==> src/rtl/fetch_prefetch_queue.sv <==
// rtl/fetch_prefetch_queue.sv - instruction fetch PC plus in-order prefetch FIFO feeding the IF/ID stage
module fetch_prefetch_queue #(
    parameter int          DEPTH    = 4,
    parameter logic [15:0] RESET_PC = 16'h0000
) (
    input  logic                       clock,
    input  logic                       reset,
    output logic                       imem_req,
    output logic [15:0]                imem_addr,
    input  logic                       imem_ready,
    input  logic [15:0]                imem_rdata,
    input  logic                       redirect,
    input  logic [15:0]                redirect_target,
    output logic                       ifid_valid,
    input  logic                       ifid_ready,
    output logic [15:0]                ifid_ir,
    output logic [15:0]                ifid_pcplus,
    output logic [$clog2(DEPTH):0]     queue_count
);
    localparam int PW = $clog2(DEPTH);
    localparam int CW = PW + 1;
    localparam logic [CW-1:0] FULL = CW'(DEPTH);

    logic [15:0]   ir_mem  [DEPTH];
    logic [15:0]   pcp_mem [DEPTH];
    logic [PW-1:0] rd_ptr;
    logic [PW-1:0] wr_ptr;
    logic [CW-1:0] count;
    logic [15:0]   fetch_pc;
    logic          push;
    logic          pop;

    // A pop while full only frees space for the next cycle, since imem_req
    // looks at the registered count.
    assign imem_req    = !reset && !redirect && (count < FULL);
    assign imem_addr   = fetch_pc;
    assign push        = imem_req && imem_ready;
    assign ifid_valid  = (count != '0);
    assign pop         = ifid_valid && ifid_ready && !redirect && !reset;
    assign ifid_ir     = ifid_valid ? ir_mem[rd_ptr]  : 16'h0000;
    assign ifid_pcplus = ifid_valid ? pcp_mem[rd_ptr] : 16'h0000;
    assign queue_count = count;

    always_ff @(posedge clock) begin
        if (reset) begin
            fetch_pc <= RESET_PC;
            count    <= '0;
            rd_ptr   <= '0;
            wr_ptr   <= '0;
        end else if (redirect) begin
            fetch_pc <= {redirect_target[15:1], 1'b0};
            count    <= '0;
            rd_ptr   <= '0;
            wr_ptr   <= '0;
        end else begin
            if (push) begin
                wr_ptr   <= wr_ptr + 1'b1;
                fetch_pc <= fetch_pc + 16'd2;
            end
            if (pop) begin
                rd_ptr <= rd_ptr + 1'b1;
            end
            case ({push, pop})
                2'b10:   count <= count + 1'b1;
                2'b01:   count <= count - 1'b1;
                default: count <= count;
            endcase
        end
    end

    always_ff @(posedge clock) begin
        if (push) begin
            ir_mem[wr_ptr]  <= imem_rdata;
            pcp_mem[wr_ptr] <= fetch_pc + 16'd2;
        end
    end
endmodule
==> config.mk <==
export PLATFORM = asap7
export DESIGN_NAME = fetch_prefetch_queue
export DESIGN_NICKNAME = d
export VERILOG_FILES = /design/src/rtl/fetch_prefetch_queue.sv
export SDC_FILE = /design/constraint.sdc
export NUM_CORES = 1
export LEC_CHECK = 0
export BUFFER_PORTS_ARGS = -buffer_cell BUFx2_ASAP7_75t_R
export CAP_MARGIN = 20
export CORE_ASPECT_RATIO = 0.8
export CORE_MARGIN = 1.5
export CORE_UTILIZATION = 55
export CORNER = BC
export DETAILED_ROUTE_END_ITERATION = 16
export PLACE_DENSITY = 0.85
export SLEW_MARGIN = 30
export SYNTH_ARGS = -nofsm -noshare
export SYNTH_HDL_FRONTEND = slang
export SYNTH_SLANG_ARGS = --single-unit
==> constraint.sdc <==
# times in ps, capacitances in fF
create_clock -name clock -period 235 [get_ports clock]
set_input_delay 35.25 -clock clock [delete_from_list [all_inputs] [get_ports clock]]
set_output_delay 35.25 -clock clock [all_outputs]
set_load 0.5 [all_outputs]
## Word-level counts from Yosys, hierarchy flattened

Memory sizes are Yosys's and may differ from the RTL's. A register that Yosys moved wholly into a read port is not among the register bits.
Cells that the tools add are included.

- Register bits after elaboration: 23
- Bits in writable memories: 128
- Input port bits: 37
- Output and inout port bits: 53
- Logic and storage cells: 38
- Memories kept: 2

- Add/sub/neg operators: 5
- Magnitude comparators: 1
- Equal/unequal tests: 2
- Mux-type cells: 11
- Reduce and logical (&&, ||, !) cells: 12

Memories:

| name | depth | bits a word | rd ports | clocked after Yosys merged registers in | write ports | RTL line | text |
|---|---|---|---|---|---|---|---|
| ir_mem | 4 | 16 | 1 | 1 | 1 | 24 | `logic [15:0] ir_mem [DEPTH];` |
| pcp_mem | 4 | 16 | 1 | 1 | 1 | 25 | `logic [15:0] pcp_mem [DEPTH];` |

Operator list:

| cell | count |
|---|---|
| 16-bit 2-to-1 mux | 4 |
| 16-bit by 2-bit adder with 16-bit output, second input constant | 1 |
| 2-bit 2-to-1 mux | 4 |
| 1-bit logical AND | 6 |
| 3-bit one-hot mux with 2 select lines | 1 |
| 2-bit by 1-bit adder with 2-bit output, second input constant | 2 |
| 2-bit nonzero test | 2 |
| 3-bit by 1-bit adder with 3-bit output, second input constant | 1 |
| 3-bit less-than comparator, second input constant | 1 |
| 3-bit nonzero test | 1 |
| 3-bit by 1-bit subtractor with 3-bit output, second input constant | 1 |
| 2-bit by 1-bit == test with 1-bit output, second input constant | 1 |
| 2-bit == test, second input constant | 1 |
| 1-bit logical NOT | 2 |
| 1-bit 2-to-1 mux | 2 |
| 2-bit OR reduction | 1 |

## Longest topological paths before layout

Gate-level depths: netlist of run 1.

- Word-level depth: 6
- Gate-level depth with buffers: 8
- Gate-level depth less buffers: 4

## Least setup slack after synthesis of run 1

Ideal clock, no wire load.

- Kind: reg2reg
- Start: reg fetch_pc[3], in the netlist imem_addr[3]
- End: mem pcp_mem[0][15]
- Setup time: 10.1 ps
- Data arrival time: 209.0 ps
- Required time: 224.9 ps
- Path slack: 15.9 ps
- Cell stages (with the launch flop): 7
- Path buffers: 2
- Clock period less this slack: 219.1 ps
- Path through: DFFHQNx1 OR5x1 BUFx3 OR5x1 BUFx6f OR4x1 OA211x2

- Cells in the longest elaborated chain, start to end: 1

RTL lines:

| element | RTL line | text |
|---|---|---|
| from (decl) | 29 | `logic [15:0] fetch_pc;` |
| from (signal assigned) | 51 | `fetch_pc <= {redirect_target[15:1], 1'b0};` |
| from (signal assigned) | 58 | `fetch_pc <= fetch_pc + 16'd2;` |
| 16-bit by 2-bit adder with 16-bit output | 74 | `pcp_mem[wr_ptr] <= fetch_pc + 16'd2;` |
| to (decl) | 25 |  |

Every way passes these cells.

==> impl_metrics.csv, run 1 <==
group,metric,value,unit
finish,insertedDiodeCount,0,
worst_setup_path,crit_path_max_fanout,6,
timing,setup_viol,31,
finish,final_cells,1073,
power_and_ir_drop,power_density,20300,nW/um2
routing,dr.pass1.iters,4,
run_status,violations,"setup timing",
global_route,grt_use_m2,0.225,
synthesis,ys_types,30,
worst_setup_path,cp-end-kind,"output pin",
worst_setup_path,cp_num_buf_inv,3,
timing,hold_viol_final,0,
routing,wl,2210,um
die,dieArea,284,um2
power_and_ir_drop,swShare,0.231,
finish,nNetsFinal,1007,
timing,fin_crit_sh,1.08,
global_route,use_m3,0.179,
synthesis,async_flop_share,0,
synthesis,postSynthAreaPerCell,0.124,um2
cts,cts_sinks,148,
worst_setup_path,slowest_delay,53,ps
global_route,grt_pass1_vias,7035,
die,die_h,15.4,um
global_route,overflow,0,
die,initial_core_util,0.561,
timing,setup_ws,-19.3,ps
power_and_ir_drop,p_seq_frac,0.457,
finish,drive_above_1_share,0.435,
synthesis,synth_area,105,um2
timing,layout_min_cycle_time,254,ps
power_and_ir_drop,pwr-share-comb,0.142,
synthesis,synth_top_area_frac,0.410,
synthesis,seq_area_frac_synth,0.410,
die,io_pins,90,
worst_setup_path,crit_required,200,ps
timing,skew,6.05,ps
timing,slew_viol_final,0,
finish,finalInstanceArea,124,um2
synthesis,synth.area.top_cells,"DFFHQNx1 (41%), AO21x1 (8.4%), OA211x2 (7.9%)",
synthesis,synth_seq_cells,148,
die,fp-row-count,45,
global_route,gr-usage-all-layers,0.0935,
worst_setup_path,path_cells,"BUFx6f, BUFx4, OA211x2, OA21x2, BUFx2",
synthesis,synth-main-ff-cell,"DFFHQNx1",
die,core,188,um2
global_route,busiest_layer,"M2",
place,placed_cell_area,112,um2
worst_setup_path,startpoint_type,"register",
min_path,hold_path.class,"in2reg",
place,dp_hpwl,1390,um
power_and_ir_drop,total_power,2.52,mW
routing,wl_per_cell,2.06,um
timing,fmax,3930,MHz
cts,cts_htree_levels,4,
routing,wl_m4,261,um
routing,num_vias,7825,
place,gp_congestion,0.537,
routing,wl_m3,1020,um
global_route,grt_max_degree,35,
cts,cts.clk_slew.worst_paths,12,ps
global_route,grtUsagem4,0.0282,
routing,drtIter0Drc,163,
global_route,grt_pass1_wl,3440,um
timing,rsz0062_at_grt,"yes",
finish,final_util,0.661,
timing,max_slew_margin,0.768,
worst_setup_path,arrival,219,ps
worst_setup_path,critPathSlowestCell,"DFFHQNx3",
timing,setup_tns,-547,ps
power_and_ir_drop,p_switching,0.582,mW
worst_setup_path,cp_top_family,"buffers and inverters",
run_status,status,"complete, but fails checks",
timing,tightest_slew,74.3,ps
routing,drc_errors,0,
power_and_ir_drop,max-vdd-ir-drop,8.40,mV
finish,area_growth,17.9,%
die,dieWidth,18.5,um
power_and_ir_drop,clkPwrFrac,0.401,
cts,insertion_delay,64,ps
power_and_ir_drop,p_leak,91.1,nW
synthesis,ys.warnings.count,1,
run,drv_cap,0,
cts,cts_root_buffer,"BUFx4",
cts,numCtsBuffers,17,
routing,m2Wirelength,866,um
cts,cts_tree,"built",
power_and_ir_drop,p_int,1.94,mW
synthesis,syn_inst,850,
place,dp_cells,990,
worst_setup_path,worstSetupPathType,"reg2out",
cts,clock_path_buffers,2,
place,portBuffers,86,
routing,ant_nets,0,
routing,viasPerCell,7.29,
synthesis,yosys.area.top_type,"DFFHQNx1",
## cells in the final DEF, fill, tap and decap left out, drive strengths merged
cell type / synthesis / layout
AND2: 64 / 64
OA21: 64 / 64
AND3: 9 / 9
XNOR2: 12 / 12
XOR2: 1 / 1
NAND3: 1 / 1
AO32: 10 / 10
OA211: 71 / 71
OR4: 16 / 16
OAI21: 4 / 4
DFFHQN: 148 / 148
AO22: 8 / 8
OAI22: 6 / 6
AND5: 1 / 1
AO211: 1 / 1
AND4: 4 / 4
OR5: 2 / 2
NOR3: 1 / 1
NOR2: 47 / 47
AOI211: 1 / 1
OR3: 7 / 7
BUF: 70 / 198
OR2: 7 / 7
AO21: 101 / 101
AOI21: 3 / 3
NAND2: 91 / 91
TIELO: 1 / 2
INV: 99 / 103
## layout make-up
cell class | instances | area, um2
fillers | 865 | 63.6
clock inverters | 4 | 0.292
flip-flops and latches | 148 | 43.2
tie cells | 2 | 0.0875
well taps | 90 | 2.62
multi-input cells | 532 | 52.6
inverters | 99 | 4.34
repair buffers | 170 | 15.5
clock buffers | 28 | 5.44
## worst min-delay path, stage by stage
cell    delay [ps]
BUFx2           11
BUFx2           15
AO21x1          15
## logic make-up (layout without fill, tap and decap cells)
group                  after synthesis  after routing  synth area share
AO/OA/AOI/OAI                      269            269             0.266
XOR/XNOR                            13             13            0.0198
AND/OR/NAND/NOR                    250            250             0.213
buffers and inverters              169            301            0.0913
other                                1              2          0.000416
flip-flops                         148            148             0.410
## metal layers
layer	share of wire	up-vias
M1	-	3072
M2	0.39	4141
M3	0.46	547
M4	0.12	65
M5	0.028	0
M6	0	0
M7	0	-
## synthesized netlist by cell type, drive strengths merged, types with 6 or more instances
master / instances
NOR2: 47
AO32: 10
OA21: 64
AND2: 64
INV: 99
OAI22: 6
OR4: 16
BUF: 70
AND3: 9
AO22: 8
NAND2: 91
OA211: 71
OR3: 7
DFFHQN: 148
OR2: 7
XNOR2: 12
AO21: 101
## registers in the layout, indices dropped and copies added (netlist names), named ones only
| name | count |
|---|---|
| ir_mem | 64 |
| rd_ptr | 2 |
| queue_count | 3 |
| pcp_mem | 60 |
| wr_ptr | 2 |
| imem_addr | 15 |
## timing repair
item | CTS | global route
gates resized for setup | 46 | 12
pin swaps | 3 | 6
setup endpoints to repair | 32 | 32
endpoints found under the hold margin | 48 | 14
hold buffers | 32 | 9
cloned | 5 | 2
setup buffers | 3 | 0
## per-stage QoR
step,hold WS (ps),setup slack [ps]
after floorplan,38.8,15.9
after global placement,44.5,17.9
after detailed placement,44.6,16.3
after CTS,0.0265,-15.4
after global routing,-0.581,-25.3
final,1.23,-19.3
## path summary, 6_finish.rpt
| kind | startpoint | endpoint | slack (ps) | cells after the start |
|---|---|---|---|---|
| worst max-delay path | register | ifid_ir[5] | -19 | 5 |
| worst max register to register | imem_addr[4] | pcp_mem[3][15] | 16 | 4 |
| worst min register to register | ir_mem[3][0] | ir_mem[3][0] | 45 | 2 |
| worst min-delay path | imem_rdata[13] | ir_mem[1][13] | 1 | 3 |
## power groups by stage
stage	Sequential [mW]	Combinational, mW	Clock (mW)
after CTS	1.15	0.352	1.01
after floorplan	1.17	0.288	0
final	1.15	0.359	1.01
after global placement	1.18	0.332	0
after global routing	1.16	0.376	1.04
after detailed placement	1.18	0.336	0
Power figures use the tool's default switching activity.
==> run 2: changes to the inputs <==
clock period = 280 ps   (was 235 ps; I/O delays follow)
==> run 2 against run 1 <==
  * The flow still finishes with violations (setup timing)
  * Die area did not move
  * Utilization is 3.1 points lower
  * Final cell count fell by 4.3%
  * Register-to-register slack improved by 28 ps
  * Count of clock-buffer cells in the layout grew 1
  * Critical endpoint is now ifid_pcplus[10]
  * Largest power group unchanged
==> impl_metrics.csv, run 2 (synthesis results as in run 1) <==
group,metric,value,unit
run_status,status,"complete, but fails checks",
run_status,violations,"setup timing",
timing,setup_viol,3,
finish,largest_reg_flops,64,
global_route,overflow,0,
global_route,grt_pass1_vias,6714,
finish,final_util,0.630,
timing,max_slew_margin,0.694,
worst_setup_path,crit_required,238,ps
worst_setup_path,critPathSlowestCell,"DFFHQNx3",
timing,slew_viol_final,0,
place,portBuffers,86,
power_and_ir_drop,clkPwrFrac,0.412,
timing,layout_min_cycle_time,281,ps
place,dp_hpwl,1360,um
cts,cts_htree_levels,4,
routing,num_vias,7538,
worst_setup_path,cp_top_family,"compound AO/OA/AOI/OAI gates",
finish,layout_commonest_cell,"DFFHQNx1",
routing,drtIter0Drc,191,
finish,nNetsFinal,961,
power_and_ir_drop,p_switching,0.482,mW
routing,wl,2070,um
timing,tightest_slew,98.1,ps
cts,cts_sinks,148,
worst_setup_path,crit_path_max_fanout,62,
die,core,188,um2
worst_setup_path,slowest_delay,52,ps
min_path,hold_path.class,"in2reg",
timing,setup_tns,-2.14,ps
cts,clock_path_buffers,2,
power_and_ir_drop,swShare,0.226,
power_and_ir_drop,power_density,18000,nW/um2
timing,skew,3.33,ps
routing,drc_errors,0,
place,pre_cts_slack,44.8,ps
cts,post-cts-setup-buffers,0,
routing,wl_per_cell,2.02,um
die,initial_core_util,0.561,
run,drv_cap,0,
worst_setup_path,arrival,239,ps
worst_setup_path,cp-end-kind,"output pin",
worst_setup_path,r2r_end,"imem_addr[11]",
worst_setup_path,rrSetupSlack,44,ps
timing,setup_ws,-1.10,ps
worst_setup_path,cp_num_buf_inv,2,
power_and_ir_drop,p_seq_frac,0.454,
worst_setup_path,crit_end,"ifid_pcplus[10]",
worst_setup_path,worstSetupPathType,"reg2out",
timing,fin_crit_sh,1.00,
routing,dr.pass1.iters,4,
global_route,grt_max_degree,63,
cts,numCtsBuffers,17,
worst_setup_path,startpoint_type,"register",
cts,cts_root_buffer,"BUFx4",
global_route,gr-usage-all-layers,0.0891,
die,dieWidth,18.5,um
die,io_pins,90,
cts,cts_tree,"built",
routing,ant_nets,0,
worst_setup_path,crit_cells,4,
power_and_ir_drop,pwr-share-comb,0.134,
power_and_ir_drop,p_int,1.65,mW
power_and_ir_drop,p_leak,81.6,nW
place,gp_congestion,0.537,
timing,rsz0062_at_grt,"no",
finish,area_growth,12.3,%
finish,drive_above_1_share,0.403,
finish,fillers,933,
global_route,grt_pass1_wl,3290,um
finish,mostFrequentLayoutCells,"DFFHQNx1 (147), BUFx2 (107), AO21x1 (101)",
die,die_h,15.4,um
worst_setup_path,rr_startpoint,"imem_addr[3]",
cts,cts.clk_slew.worst_paths,12,ps
die,fp-row-count,45,
cts,insertion_delay,61,ps
worst_setup_path,worstRegToRegCells,4,
routing,viasPerCell,7.34,
timing,hold_viol_final,0,
finish,insertedDiodeCount,0,
timing,fmax,3560,MHz
worst_setup_path,path_cells,"BUFx10, OA211x2, OA21x2, BUFx2",
finish,regMostFlops,"ir_mem",
power_and_ir_drop,max-vdd-ir-drop,6.18,mV
die,dieArea,284,um2
==> run 2: per-layer routing <==
metal,routed length [um],track usage,up-vias
M6,0,0,0
M2,817,0.217,3996
M5,54,0.0248,0
M7,0,0,-
M3,942,0.166,504
M1,-,-,2980
M4,258,0.0272,58
==> run 2: stage by stage <==
stage	hold slack, ps	std cells	area [um2]	power, mW
4_1_cts	2.30	1027	118	2.13
5_1_grt	0.572	1027	118	2.18
2_1_floorplan	43.6	851	105	1.22
3_5_place_dp	44.6	978	111	1.27
6_report	3.25	1027	118	2.13
3_3_place_gp	44.4	978	111	1.27
==> run 2: layout make-up <==
type / count / area (um2) / share of cell area
clock inverters: 3 / 0.248 / 0.00210
multi-input cells: 532 / 52.4 / 0.444
flip-flops and latches: 148 / 43.2 / 0.365
inverters: 99 / 4.34 / 0.0367
repair buffers: 124 / 9.61 / 0.0813
well taps: 90 / 2.62 / 0.0222
clock buffers: 29 / 5.70 / 0.0482
tie cells: 2 / 0.0875 / 0.000740
==> run 2: power by group through the flow <==
| stage | clock network [mW] | logic [mW] | registers (mW) |
|---|---|---|---|
| final | 0.878 | 0.286 | 0.967 |
| after global routing | 0.909 | 0.300 | 0.971 |
| after CTS | 0.881 | 0.286 | 0.968 |
| after detailed placement | 0 | 0.279 | 0.990 |
| after global placement | 0 | 0.276 | 0.990 |
| after floorplan | 0 | 0.242 | 0.983 |
==> run 2: repair_timing <==
action	4_1_cts	5_1_grt
resized for setup	1	4
hold endpoints to repair	33	0
hold buffers	17	0
pin swaps	0	3
cloned	0	0
endpoints found under the setup margin	31	12
==> run 2: worst register-to-register path, stage delays in order (launching register included) <==
cell and delay [ps]:
DFFHQNx1 52, OR5x1 55, OR5x1 64, XNOR2x2 36
AO32x1 20
==> run 2: worst min-delay path by stage <==
stage	start	end	slack, ps	cells past startpoint
after detailed placement	ir_mem[2][11]	ir_mem[2][11]	45	2
after global routing	redirect_target[9]	imem_addr[9]	0.6	4
final	redirect_target[9]	imem_addr[9]	3	4
after global placement	ir_mem[3][2]	ir_mem[3][2]	44	2
after CTS	redirect_target[9]	imem_addr[9]	2	4
after floorplan	pcp_mem[2][3]	pcp_mem[2][3]	44	2
==> run 3: changes to the inputs <==
CTS_BUF_LIST = BUFx4_ASAP7_75t_R BUFx8_ASAP7_75t_R   (was not set)
==> run 3 against run 2 <==
  * The run still ends with setup timing unresolved
  * Non-clock buffer count unchanged
  * Power shrank 11%
  * Die area unchanged
  * Clock skew rose by 3.1 ps
  * Clock power fell by 27%
  * Utilization is 0.87 points lower
  * Flip-flop and latch count unchanged
  * Register-to-register slack barely moved
  * Critical endpoint is now ifid_pcplus[4]
  * Final cell count stayed put
  * Via count decreased by 0.50%
  * Largest power group unchanged
  * Critical path depth is the same
  * Critical path type unchanged
==> impl_metrics.csv, run 3 (synthesis results as in run 1) <==
group,metric,value,unit
global_route,grt_pass1_wl,3220,um
finish,layout_commonest_cell,"DFFHQNx1",
finish,final_cells,1027,
finish,mostFrequentLayoutCells,"DFFHQNx1 (147), BUFx2 (103), AO21x1 (101)",
finish,regMostFlops,"ir_mem",
worst_setup_path,startpoint_type,"register",
place,dp_hpwl,1360,um
worst_setup_path,arrival,244,ps
cts,clock_path_buffers,2,
power_and_ir_drop,p_switching,0.467,mW
timing,max_slew_margin,0.678,
timing,setup_ws,-5.96,ps
timing,fmax,3500,MHz
worst_setup_path,rr_startpoint,"imem_addr[3]",
worst_setup_path,crit_path_max_fanout,62,
routing,num_vias,7500,
routing,drc_errors,0,
cts,cts_root_buffer,"BUFx4",
timing,skew,6.43,ps
power_and_ir_drop,p_leak,79.6,nW
run_status,status,"complete, but fails checks",
timing,setup_tns,-15.5,ps
die,initial_core_util,0.561,
timing,fin_crit_sh,1.02,
power_and_ir_drop,pwr-share-comb,0.150,
routing,wl_m3,896,um
min_path,hold_path.class,"in2reg",
finish,drive_above_1_share,0.403,
die,io_pins,90,
timing,hold_viol_final,0,
timing,layout_min_cycle_time,286,ps
run,drv_cap,0,
routing,wl_per_cell,1.98,um
place,gp_congestion,0.537,
finish,area_growth,10.8,%
routing,highest_layer,"M5",
die,fp-row-count,45,
place,portBuffers,86,
global_route,overflow,0,
routing,drtIter0Drc,228,
worst_setup_path,cp-end-kind,"output pin",
die,dieWidth,18.5,um
run_status,violations,"setup timing",
power_and_ir_drop,p_seq_frac,0.510,
power_and_ir_drop,clkPwrFrac,0.340,
routing,dr.pass1.iters,4,
finish,finalInstanceArea,117,um2
place,pre_cts_slack,44.8,ps
power_and_ir_drop,p_int,1.43,mW
cts,cts_sinks,148,
global_route,grt_max_degree,63,
worst_setup_path,worstSetupPathType,"reg2out",
die,core,188,um2
routing,viasPerCell,7.30,
worst_setup_path,crit_required,238,ps
timing,slew_viol_final,0,
routing,ant_nets,0,
finish,insertedDiodeCount,0,
timing,setup_viol,6,
cts,cts_htree_levels,4,
die,die_h,15.4,um
routing,wl_m4,270,um
routing,wl,2030,um
finish,largest_reg_flops,64,
die,dieArea,284,um2
routing,m2Wirelength,804,um
finish,fillers,952,
finish,nNetsFinal,961,
timing,tightest_slew,103,ps
power_and_ir_drop,max-vdd-ir-drop,5.69,mV
place,dp_cells,978,
cts,cts.clk_slew.worst_paths,14,ps
min_path,min_from,"redirect_target[9]",
place,placed_cell_area,111,um2
cts,insertion_delay,61,ps
power_and_ir_drop,power_density,16300,nW/um2
global_route,gr-usage-all-layers,0.0877,
power_and_ir_drop,swShare,0.247,
cts,cts_tree,"built",
global_route,grt_pass1_vias,6623,
cts,numCtsBuffers,17,
-- run 3: cell type report --
type / count / area, um2 / area share
well taps: 90 / 2.62 / 0.0225
clock inverters: 9 / 0.656 / 0.00563
tie cells: 2 / 0.0875 / 0.000750
flip-flops and latches: 148 / 43.2 / 0.370
inverters: 99 / 4.34 / 0.0373
multi-input cells: 532 / 52.4 / 0.450
repair buffers: 124 / 9.61 / 0.0824
clock buffers: 23 / 3.66 / 0.0314
-- run 3: per-stage QoR --
| stage | power [mW] | util | hold WS, ps |
|---|---|---|---|
| after global placement | 1.27 | 0.591 | 44.4 |
| after detailed placement | 1.27 | 0.591 | 44.6 |
| after floorplan | 1.22 | - | 43.6 |
| after CTS | 1.90 | 0.619 | 0.0250 |
| after global routing | 1.94 | 0.621 | 1.00 |
| final | 1.90 | 0.621 | 3.86 |
-- run 3: critical path, stage by stage (launching register included) --
cell and delay [ps]:
DFFHQNx3 52, BUFx10 26, OA211x2 42, OA21x2 18
BUFx2 13
-- run 3: worst paths after layout --
path                    end  slack [ps]  cells after the start
min reg2reg    ir_mem[3][6]          45                      2
max reg2reg   imem_addr[11]          43                      4
max          ifid_pcplus[4]          -6                      4
min            imem_addr[9]           4                      4
-- run 3: power by group through the flow --
stage               Combinational [mW]  Sequential [mW]  Clock [mW]
finish                           0.285            0.966       0.644
detailed placement               0.279            0.990           0
global placement                 0.276            0.990           0
CTS                              0.284            0.966       0.646
floorplan                        0.242            0.983           0
global route                     0.299            0.969       0.673
-- run 3: repair_timing --
action                     CTS  global route
setup endpoints to repair   31            13
setup buffers                0             0
pin swaps                    0             1
hold endpoints to repair    21             9
resized for setup            1             4
hold buffers                12             5
-- run 3: metal layers --
| metal | vias up | global-route usage |
|---|---|---|
| M2 | 3966 | 0.217 |
| M1 | 2980 | - |
| M3 | 485 | 0.159 |
| M4 | 69 | 0.0284 |
| M6 | 0 | 0 |
| M7 | - | 0 |
| M5 | 0 | 0.0246 |
